==> src/rtl/rf_pkg.sv <==
// rf_pkg: shared constants and helpers for the register-file writeback scheduler.
package rf_pkg;
    localparam int DATA_W   = 16;
    localparam int ADDR_W   = 4;
    localparam int NUM_REGS = 2 ** ADDR_W;

    localparam logic [ADDR_W-1:0] REG_ZERO = '0;

    localparam logic REQ_ALU = 1'b0;
    localparam logic REQ_MEM = 1'b1;

    function automatic logic [ADDR_W:0] popcount(input logic [NUM_REGS-1:0] v);
        logic [ADDR_W:0] c;
        c = '0;
        for (int i = 0; i < NUM_REGS; i++) c = c + {{ADDR_W{1'b0}}, v[i]};
        return c;
    endfunction
endpackage

==> src/rtl/rf_rr_arb2.sv <==
// rf_rr_arb2: 2-way round-robin arbiter with combinational grants.
// Ports: clk, rst_n (async active-low); req0/req1 requests in; gnt0/gnt1 one-hot grants out.
// On a tie the requester that did not win last time is granted.
module rf_rr_arb2
    import rf_pkg::*;
(
    input  logic clk,
    input  logic rst_n,
    input  logic req0,
    input  logic req1,
    output logic gnt0,
    output logic gnt1
);
    logic last_q, last_d;

    always_comb begin
        gnt0   = req0 && (!req1 || last_q == REQ_MEM);
        gnt1   = req1 && (!req0 || last_q == REQ_ALU);
        last_d = gnt0 ? REQ_ALU : gnt1 ? REQ_MEM : last_q;
    end

    // Reset to REQ_MEM so the ALU wins the first tie.
    always_ff @(posedge clk or negedge rst_n)
        if (!rst_n) last_q <= REQ_MEM;
        else        last_q <= last_d;
endmodule

==> src/rtl/rf_wb_scheduler.sv <==
// rf_wb_scheduler: arbitrates the register-file write port between ALU and memory writeback,
// tracks outstanding writes in a busy-bit scoreboard and flags RAW hazards on the read ports.
// Ports: clk, rst_n (async active-low); iss_valid/iss_addr reserve a destination;
// reqN_valid/addr/data in, reqN_ready out for ALU (0) and memory (1);
// rd_a_addr/rd_b_addr read addresses, hazard out; wr_load/wr_addr/wr_data drive the
// register file; busy_cnt counts busy registers; err is a sticky unexpected-write flag.
module rf_wb_scheduler
    import rf_pkg::*;
(
    input  logic              clk,
    input  logic              rst_n,
    input  logic              iss_valid,
    input  logic [ADDR_W-1:0] iss_addr,
    input  logic              req0_valid,
    input  logic [ADDR_W-1:0] req0_addr,
    input  logic [DATA_W-1:0] req0_data,
    output logic              req0_ready,
    input  logic              req1_valid,
    input  logic [ADDR_W-1:0] req1_addr,
    input  logic [DATA_W-1:0] req1_data,
    output logic              req1_ready,
    input  logic [ADDR_W-1:0] rd_a_addr,
    input  logic [ADDR_W-1:0] rd_b_addr,
    output logic              hazard,
    output logic              wr_load,
    output logic [ADDR_W-1:0] wr_addr,
    output logic [DATA_W-1:0] wr_data,
    output logic [ADDR_W:0]   busy_cnt,
    output logic              err
);
    logic                gnt0, gnt1;
    logic [ADDR_W-1:0]   g_addr;
    logic [DATA_W-1:0]   g_data;
    logic [NUM_REGS-1:0] set_v, clr_v;

    logic                wr_load_q, wr_load_d;
    logic [ADDR_W-1:0]   wr_addr_q, wr_addr_d;
    logic [DATA_W-1:0]   wr_data_q, wr_data_d;
    logic [NUM_REGS-1:0] busy_q, busy_d;
    logic [ADDR_W:0]     cnt_q, cnt_d;
    logic                err_q, err_d;

    rf_rr_arb2 u_arb (
        .clk  (clk),
        .rst_n(rst_n),
        .req0 (req0_valid),
        .req1 (req1_valid),
        .gnt0 (gnt0),
        .gnt1 (gnt1)
    );

    always_comb begin
        g_addr    = gnt1 ? req1_addr : req0_addr;
        g_data    = gnt1 ? req1_data : req0_data;
        // Writes to register 0 are accepted and sunk without pulsing Load.
        wr_load_d = (gnt0 || gnt1) && g_addr != REG_ZERO;
        wr_addr_d = (gnt0 || gnt1) ? g_addr : wr_addr_q;
        wr_data_d = (gnt0 || gnt1) ? g_data : wr_data_q;
        set_v     = '0;
        clr_v     = '0;
        if (iss_valid && iss_addr != REG_ZERO) set_v[iss_addr] = 1'b1;
        // Clear at the edge that ends the write cycle; a same-edge issue re-sets it.
        if (wr_load_q) clr_v[wr_addr_q] = 1'b1;
        busy_d    = (busy_q & ~clr_v) | set_v;
        cnt_d     = popcount(busy_d);
        err_d     = err_q || (wr_load_q && !busy_q[wr_addr_q]);
    end

    always_ff @(posedge clk or negedge rst_n)
        if (!rst_n) begin
            wr_load_q <= 1'b0;
            wr_addr_q <= '0;
            wr_data_q <= '0;
            busy_q    <= '0;
            cnt_q     <= '0;
            err_q     <= 1'b0;
        end else begin
            wr_load_q <= wr_load_d;
            wr_addr_q <= wr_addr_d;
            wr_data_q <= wr_data_d;
            busy_q    <= busy_d;
            cnt_q     <= cnt_d;
            err_q     <= err_d;
        end

    assign req0_ready = gnt0;
    assign req1_ready = gnt1;
    assign hazard     = busy_q[rd_a_addr] || busy_q[rd_b_addr];
    assign wr_load    = wr_load_q;
    assign wr_addr    = wr_addr_q;
    assign wr_data    = wr_data_q;
    assign busy_cnt   = cnt_q;
    assign err        = err_q;
endmodule

==> config.mk <==
export PLATFORM = asap7
export DESIGN_NAME = rf_wb_scheduler
export DESIGN_NICKNAME = d
export VERILOG_FILES = /design/src/rtl/rf_pkg.sv /design/src/rtl/rf_rr_arb2.sv /design/src/rtl/rf_wb_scheduler.sv
export SDC_FILE = /design/constraint.sdc
export NUM_CORES = 1
export LEC_CHECK = 0
export BUFFER_PORTS_ARGS = -buffer_cell BUFx2_ASAP7_75t_R
export CORE_MARGIN = 0.75
export CORE_UTILIZATION = 60
export CORNER = BC
export DETAILED_ROUTE_END_ITERATION = 8
export PLACE_DENSITY = 0.88
export SYNTH_ARGS = -nofsm -noshare
export SYNTH_HDL_FRONTEND = slang
export SYNTH_SLANG_ARGS = --single-unit
==> constraint.sdc <==
# times in ps, capacitances in fF
create_clock -name clk -period 745 [get_ports clk]
set_clock_uncertainty 15 [all_clocks]
set_input_delay 37.25 -clock clk [delete_from_list [all_inputs] [get_ports clk]]
set_output_delay 37.25 -clock clk [all_outputs]
set_load 1 [all_outputs]
==> run metrics, run 1 <==
CTS Buf Count 5; Required @ worst endpoint 758 ps; Post-CTS Setup Bufs 0; CP delay by family, top adder cells; Avg Cell Area, Syn 0.124 µm²; ant diodes 0; final worst path period need 556 ps; Max stage delay on crit path 107 ps; Initial Util 61.9%; Worst Path Buf+Inv 5; most frequent cells in the layout BUFx2, INVx1, AO21x1, DFFASRHQNx1, TIEHIx1; Nets 581; Slew Limit Fails 0; number of global-route vias before repair 3,843; Die H 10.4 µm; routed wl M3 510 µm; RSZ-0062 raised after global routing false; Seq. cell area 16.7 µm²; final instance area 57.2 µm²; M4 wire len 128 µm; Clock Tree Root BUFx2; DRC 0; area of the multi-input gates 24.8 µm²; Worst Hold Margin -2.95 ps; endpoint class of the critical path flop; hold crit path type in2async; Cell Area, Synth 47.3 µm²; DR WL/cell 1.79 µm; DRT antenna net count 0; FFs w/ async S/R, synth 100%; post-route insts no fill 579; vias per cell 7.13; synth warn 1; Hold Fails Final Rpt 3; core area 76.5 µm²; fraction of the yosys area taken by sequential cells 35.2%; # resized after CTS 0; Synth Register Bits 44; worst ir drop on vdd 4.20 mV; initial drt markers 138; share of cells above drive strength 1 31.8%; critical-path cell list INVx2 > OR5x1 > AO32x1 > FAx1 > INVx1 > FAx1 > INVx1 > FAx1 > INVx1 > FAx1 > INVx1 > AND5x1 > AO211x2 > AO32x1 > AO211x2; Power per Cell Area 11,400 nW/µm²; run status finished with violations; Final period util 74.6%; drt pass-1 iters 4; Tightest Pin Transition 172 ps; Layout area overhead 20.9%; HPWL after DPL 767 µm; Filler cells 419; All-Layer GR Usage 11.7%; achievable clock frequency 1.80 GHz; Leak 27.2 nW; commonest non-fill, non-tap cell in the layout BUFx2; final wirelength 1.03 mm; CP Launch Type flop; Die X-Extent 10.4 µm; Ports 87; prevailing post-synth register cell DFFASRHQNx1; first-pass GRT wire length 1.68 mm; failing checks hold timing; total grt overflow 0; crit path max fanout 25; Clock Sinks 44; Worst slew margin 46.2%; H-tree level count 2; critical path arrival 569 ps; gpl congestion 0.581; final setup fails 0; Crit Path Class reg2reg; M2 wire length 329 µm; TritonCTS clock tree done; worst-skew pair later-pin latency 40 ps; dpl cell area 54.9 µm²; worst-path cell with the longest stage delay DFFASRHQNx1; via count 4,130; largest net degree at the start of global routing 64; Gate Count Post-Synth 382; setup TNS 0 ps; Die ar. 108 µm²; Port Buf Inserts 86; dpl cells 549; max cap viols 0; number of distinct library cells after synthesis 33; placement row count 32; Clock Path Buffers 2; Clock transition at path regs 30 ps
synth_stat cells, drive strengths merged, types with 4 or more instances:
cell | count | share of area [%]
AO21 | 47 | 8.7
OA211 | 23 | 5.7
AO32 | 32 | 7.9
AND3 | 8 | 1.5
OR5 | 5 | 1.2
INV | 76 | 7.1
NAND2 | 29 | 5.5
AND2 | 6 | 1.1
OR3 | 17 | 3.1
FA | 10 | 4.3
DFFASRHQN | 44 | 35
OR4 | 5 | 1.1
OR2 | 4 | 0.74
NOR2 | 27 | 5.0
BUF | 26 | 5.1
state kept, by name, indices dropped and copies added, names as in the netlist:
signal	cells
wr_data	16
busy_cnt	5
wr_load	1
busy_q	16
wr_addr	4
err	1
u_arb.last_q	1
final timing paths:
| path | start | end | slack [ps] | depth (start not counted) |
|---|---|---|---|---|
| max | wr_addr[1] | busy_cnt[3] | 189 | 15 |
| max reg2reg | wr_addr[1] | busy_cnt[3] | 189 | 15 |
| max in group asynchronous | rst_n | u_arb.last_q | 645 | 1 |
| min | rst_n | busy_cnt[1] | -3 | 1 |
| min in group clk | req0_data[13] | wr_data[13] | 2 | 3 |
| min reg2reg | err | err | 23 | 1 |
metal layers:
metal | vias to the layer above | global-route usage (%) | part of all wire [%]
M1 | 1515 | - | -
M2 | 2170 | 25.6 | 32
M3 | 373 | 23.8 | 49
M4 | 72 | 3.05 | 12
M5 | 0 | 4.85 | 6.3
M6 | 0 | 0 | 0
M7 | - | 0 | 0
through the flow:
stage | setup slack [ps] | power [mW] | util, %
after global routing | 175 | 0.675 | 74.8
after detailed placement | 201 | 0.601 | 71.8
final | 189 | 0.651 | 74.8
after CTS | 193 | 0.651 | 74.8
after floorplan | 257 | 0.553 | -
after global placement | 213 | 0.595 | 71.8
power breakdown:
part / switching (mW) / internal (mW) / leakage (nW) / total [mW]
clock: 0.0298 / 0.0178 / 0.478 / 0.0476
sequential: 0.0268 / 0.117 / 5.13 / 0.144
combinational: 0.233 / 0.226 / 21.6 / 0.459
timing repair:
action                                 in CTS  in global routing
endpoints found under the hold margin      21                  0
hold buffers                               22                  0
setup endpoints to repair                   0                  0
logic make-up after synthesis:
| group | count (synthesis) | synth area share, % |
|---|---|---|
| AND/OR/NAND/NOR | 104 | 20.0 |
| other | 1 | 0.0924 |
| adder cells (fa/ha/maj) | 10 | 4.31 |
| flip-flops | 44 | 35.2 |
| XOR/XNOR | 5 | 1.69 |
| buffers and inverters | 102 | 12.2 |
| AO/OA/AOI/OAI | 116 | 26.4 |
worst register-to-register path, stage by stage, from the launching register on:
cell and delay, ps:
DFFASRHQNx1 107, INVx2 21, OR5x1 34, AO32x1 28
FAx1 40, INVx1 15, FAx1 38, INVx1 12
FAx1 30, INVx1 13, FAx1 74, INVx1 24
AND5x1 34, AO211x2 22, AO32x1 19, AO211x2 17
final cells by class:
class | count | area share (%)
Clock buffer | 7 | 1.07
Clock inverter | 1 | 0.153
Inverter | 76 | 5.86
Multi-Input combinational cell | 235 | 43.4
Sequential cell | 44 | 29.1
Tap cell | 64 | 3.26
Tie cell | 44 | 3.36
Timing Repair Buffer | 108 | 13.8
(Power assumes the default switching activity.)
==> run 2, diff against run 1 <==
CORE_UTILIZATION = 50   (was 60)
PLACE_DENSITY = 0.79   (was 0.88)
clock period = 500 ps   (was 745 ps; I/O delays follow)
==> run 2 against run 1 <==
Against the previous run: the run now ends clean; register-to-register slack worse by 160 ps; non-clock buffer count is 56 higher; sequential cell count stayed put; total power is 60% higher; clock power is 51% higher; design area is 7.7% higher; sequential power is 44% higher; critical path type unchanged; critical endpoint unchanged.
==> run metrics, run 2 (synthesis gave the netlist of run 1 again) <==
Initial Util 51.5%; CP Launch Type flop; Max stage delay on crit path 47 ps; core area 91.9 µm²; Clock Tree Root BUFx2; M3 usage 24.0%; critical path arrival 485 ps; Filler cells 498; commonest non-fill, non-tap cell in the layout BUFx2; Die X-Extent 11.2 µm; final instance area 61.6 µm²; Leak 29.9 nW; Slew Limit Fails 0; endpoint class of the critical path flop; HPWL after DPL 807 µm; DRC 0; R2R setup slack 29 ps; crit path max fanout 25; drt pass-1 iters 2; hold crit path type in2async; critical-path cell list BUFx6f > INVx2 > OR5x1 > AO32x1 > FAx1 > INVx1 > FAx1 > INVx1 > FAx1 > INVx1 > FAx1 > BUFx3 > BUFx3 > NOR2x1 > AND3x1 > AO33x2 > NOR3x1 > AO211x2; Reg-to-Reg Start wr_addr[1]; vias per cell 6.63; Crit Path Class reg2reg; number of global-route vias before repair 4,064; Required @ worst endpoint 514 ps; All-Layer GR Usage 11.0%; Clock Path Buffers 2; total grt overflow 0; grt M2 use 23.7%; final worst path period need 471 ps; r2r worst-path depth 18; worst-skew pair later-pin latency 41 ps; Nets 637; Ports 87; Die H 11.2 µm; max cap viols 0; Hold Fails Final Rpt 0; DRT antenna net count 0; first-pass GRT wire length 1.83 mm; via count 4,241; global route hottest layer M3; H-tree level count 2; initial drt markers 129; dpl cell area 55.6 µm²; ant diodes 0; largest net degree at the start of global routing 64; total power 1.04 mW; worst-path cell with the longest stage delay DFFASRHQNx1; Final period util 94.1%; CTS Buf Count 5; RSZ-0062 raised after global routing false; r2r endpoint busy_cnt[3]; TritonCTS clock tree done; M2 wire length 362 µm; worst ir drop on vdd 8.78 mV; share of cells above drive strength 1 38.4%; M4 wire len 109 µm; achievable clock frequency 2.12 GHz; Port Buf Inserts 86; routed wl M3 570 µm; Worst path most repeated cell FAx1; placement row count 35; crit path capture busy_cnt[3]; most frequent cells in the layout BUFx2, INVx1, AO21x1, DFFASRHQNx1, TIEHIx1; Worst Hold Margin 0.113 ps; Clock Sinks 44; # resized after CTS 0; gpl congestion 0.610; Power per Cell Area 16,900 nW/µm²; final core utilization 67.1%; Setup crit start wr_addr[1]; DR WL/cell 1.71 µm; final setup fails 0; Die ar. 126 µm²; Layout area overhead 30.2%; Clock transition at path regs 31 ps; M4 Use GR 2.62%; final wirelength 1.10 mm; Tightest Pin Transition 198 ps; Worst slew margin 38.1%; setup TNS 0 ps; run status finished, final reports clean
[run 2: how the worst min path moves through the flow]
| stage | start | endpoint | slack (ps) | depth (start not counted) |
|---|---|---|---|---|
| after floorplan | rst_n | u_arb.last_q | -16 | 0 |
| after global placement | req0_valid | u_arb.last_q | 21 | 2 |
| after detailed placement | req0_valid | u_arb.last_q | 21 | 2 |
| after CTS | req0_valid | wr_load | 0.4 | 3 |
| after global routing | rst_n | busy_cnt[2] | 0.8 | 2 |
| final | rst_n | busy_cnt[2] | 0.1 | 2 |
[run 2: timing repair]
item                                   4_1_cts  5_1_grt
setup endpoints to repair                    1        0
endpoints found under the hold margin       63        1
setup buffers                                2        0
hold buffers                                70        1
[run 2: layer usage]
metal,vias up,share of wire (%)
M7,-,0
M6,0,0
M5,0,4.8
M4,70,9.9
M3,308,52
M2,2237,33
M1,1626,-
[run 2: power breakdown]
group	switching [mW]	internal [mW]	total (mW)
Sequential	0.0324	0.175	0.207
Combinational	0.375	0.385	0.760
Clock	0.0436	0.0286	0.0721
Total	0.451	0.588	1.04
[run 2: final cells by class]
class	instances	area, µm²	area share, %
repair buffers	164	12.1	19.7
clock buffers	6	0.598	0.970
inverters	76	3.35	5.44
clock inverters	1	0.0875	0.142
multi-input cells	235	24.8	40.3
tie cells	44	1.92	3.12
well taps	70	2.04	3.31
flip-flops and latches	44	16.7	27.1
[run 2: critical path: cells and delay by family (launching register included)]
family                   cells  cell delay, ps
adder cells (fa/ha/maj)      4             140
flip-flops                   1              47
buffers and inverters        7             107
AO/OA/AOI/OAI                3              79
AND/OR/NAND/NOR              4              67
[run 2: per-stage QoR]
stage | worst slack [ps] | std cells
finish | 29.4 | 640
global route | 9.33 | 640
CTS | 30.7 | 639
detailed placement | 1.68 | 560
global placement | 13.0 | 560
floorplan | 11.9 | 425
==> run 3, diff against run 2 <==
clock period = 430 ps   (was 500 ps; I/O delays follow)
==> run 3 against run 2 <==
Against the previous run: the run now ends with setup timing unresolved; register-to-register slack worse by 65 ps; sequential share of layout area is 1.6 points lower; highest routed layer unchanged; largest power group unchanged; worst setup slack worse by 65 ps; combinational power is 29% higher; clock power is 15% higher; via count is 6.4% higher; clock-buffer cell count is 1 higher; die area stayed put; maximum frequency is 1.1% higher; cell count is 6.3% higher; critical path depth is 2 lower.
==> run metrics, run 3 (synthesis gave the netlist of run 1 again) <==
Final period util 108%; final worst path period need 465 ps; Max stage delay on crit path 50 ps; Leak 33.2 nW; DRT antenna net count 0; worst-path cell with the longest stage delay DFFASRHQNx1; ant diodes 0; most frequent cells in the layout BUFx2, INVx1, AO21x1, DFFASRHQNx1, TIEHIx1; core area 91.9 µm²; run status finished with violations; Power per Cell Area 19,800 nW/µm²; Clock Tree Root BUFx2; endpoint class of the critical path flop; crit path max fanout 6; final setup fails 4; Die ar. 126 µm²; number of global-route vias before repair 4,365; worst-skew pair later-pin latency 40 ps; achievable clock frequency 2.15 GHz; M2 wire length 351 µm; first-pass GRT wire length 1.91 mm; Final WS setup -35.3 ps; All-Layer GR Usage 11.5%; Worst path most repeated cell FAx1; DRC 0; CP delay by family, top adder cells; CTS Buf Count 5; TritonCTS clock tree done; H-tree level count 2; Port Buf Inserts 86; HPWL after DPL 821 µm; final wirelength 1.15 mm; DR WL/cell 1.69 µm; Hold Fails Final Rpt 0; Layout area overhead 38.5%; Worst Hold Margin 5.09 ps; placement row count 35; CP Launch Type flop; initial drt markers 136; Ports 87; Worst slew margin 40.5%; Die X-Extent 11.2 µm; Die H 11.2 µm; R2R setup slack -35 ps; via count 4,512; routed wl M3 624 µm; max cap viols 0; Required @ worst endpoint 443 ps; vias per cell 6.64; total grt overflow 0; r2r worst-path depth 16; Crit Path Class reg2reg; critical path arrival 478 ps; Slew Limit Fails 0; RSZ-0062 raised after global routing true; cell depth of the worst min-delay path 4; M4 wire len 124 µm; Worst Path Buf+Inv 6; pre-CTS setup slack -55.1 ps; Clock Path Buffers 2; failing checks setup timing; gpl congestion 0.637; hold crit path type in2reg; largest net degree at the start of global routing 64; Tightest Pin Transition 191 ps; Clock transition at path regs 29 ps; critical-path cell list BUFx6f > OR5x1 > AO32x1 > FAx1 > INVx1 > FAx1 > INVx1 > FAx1 > INVx1 > FAx1 > BUFx3 > INVx2 > AND5x1 > AO211x2 > AO32x1 > AO211x2; Initial Util 51.5%; worst ir drop on vdd 14.6 mV; share of cells above drive strength 1 43.1%; commonest non-fill, non-tap cell in the layout BUFx2; drt pass-1 iters 4; Nets 677; Crit path depth 16; Clock Sinks 44
[run 3: worst register-to-register path: stages (launching register included)]
cell and delay, ps:
DFFASRHQNx1 50, BUFx6f 19, OR5x1 33, AO32x1 30
FAx1 45, INVx1 18, FAx1 37, INVx1 16
FAx1 29, INVx1 13, FAx1 37, BUFx3 20
INVx2 7, AND5x1 27, AO211x2 21, AO32x1 19
AO211x2 17
[run 3: timing repair]
item                       in CTS  in global routing
hold endpoints to repair       70                  1
hold buffers                   69                  1
pin swaps                       7                  5
resized for setup               4                  0
setup endpoints to repair       5                  4
setup buffers                   8                  2
[run 3: metrics by stage]
stage,power [mW],cell area [µm²],TNS (ps),util (%),cells
final,1.30,65.6,-82.2,71.4,680
after CTS,1.29,65.3,-62.1,71.1,677
after detailed placement,1.15,58.6,-146,63.7,593
after floorplan,0.963,49.4,-109,-,425
after global placement,1.14,58.6,-114,63.7,593
after global routing,1.35,65.6,-139,71.4,680
[run 3: cell type report]
| type | instances | area [µm²] |
|---|---|---|
| Timing Repair Buffer | 204 | 15.9 |
| Fill cell | 457 | 26.3 |
| Clock buffer | 7 | 0.671 |
| Tie cell | 44 | 1.92 |
| Sequential cell | 44 | 16.7 |
| Multi-Input combinational cell | 235 | 25.0 |
| Tap cell | 70 | 2.04 |
| Inverter | 76 | 3.41 |
[run 3: final timing paths]
path / startpoint / endpoint
setup / recovery: wr_addr[1] / busy_cnt[3]
hold / removal: req1_data[6] / wr_data[6]
setup reg to reg: wr_addr[1] / busy_cnt[3]
hold reg to reg: err / err
max in group asynchronous: rst_n / u_arb.last_q
min in group asynchronous: rst_n / wr_data[14]
[run 3: metal layers]
metal	track usage (%)	vias to the layer above	share of wire (%)
M7	0	-	0
M6	0	0	0
M5	3.46	0	4.1
M4	2.62	60	11
M3	26.0	368	54
M2	23.4	2378	31
M1	-	1706	-
[run 3: where the power goes]
group,switching (mW),leakage (nW),internal [mW],total (mW)
Sequential,0.0341,5.13,0.203,0.237
Combinational,0.466,27.6,0.512,0.978
Clock,0.0483,0.489,0.0345,0.0828
Total,0.549,33.2,0.750,1.30
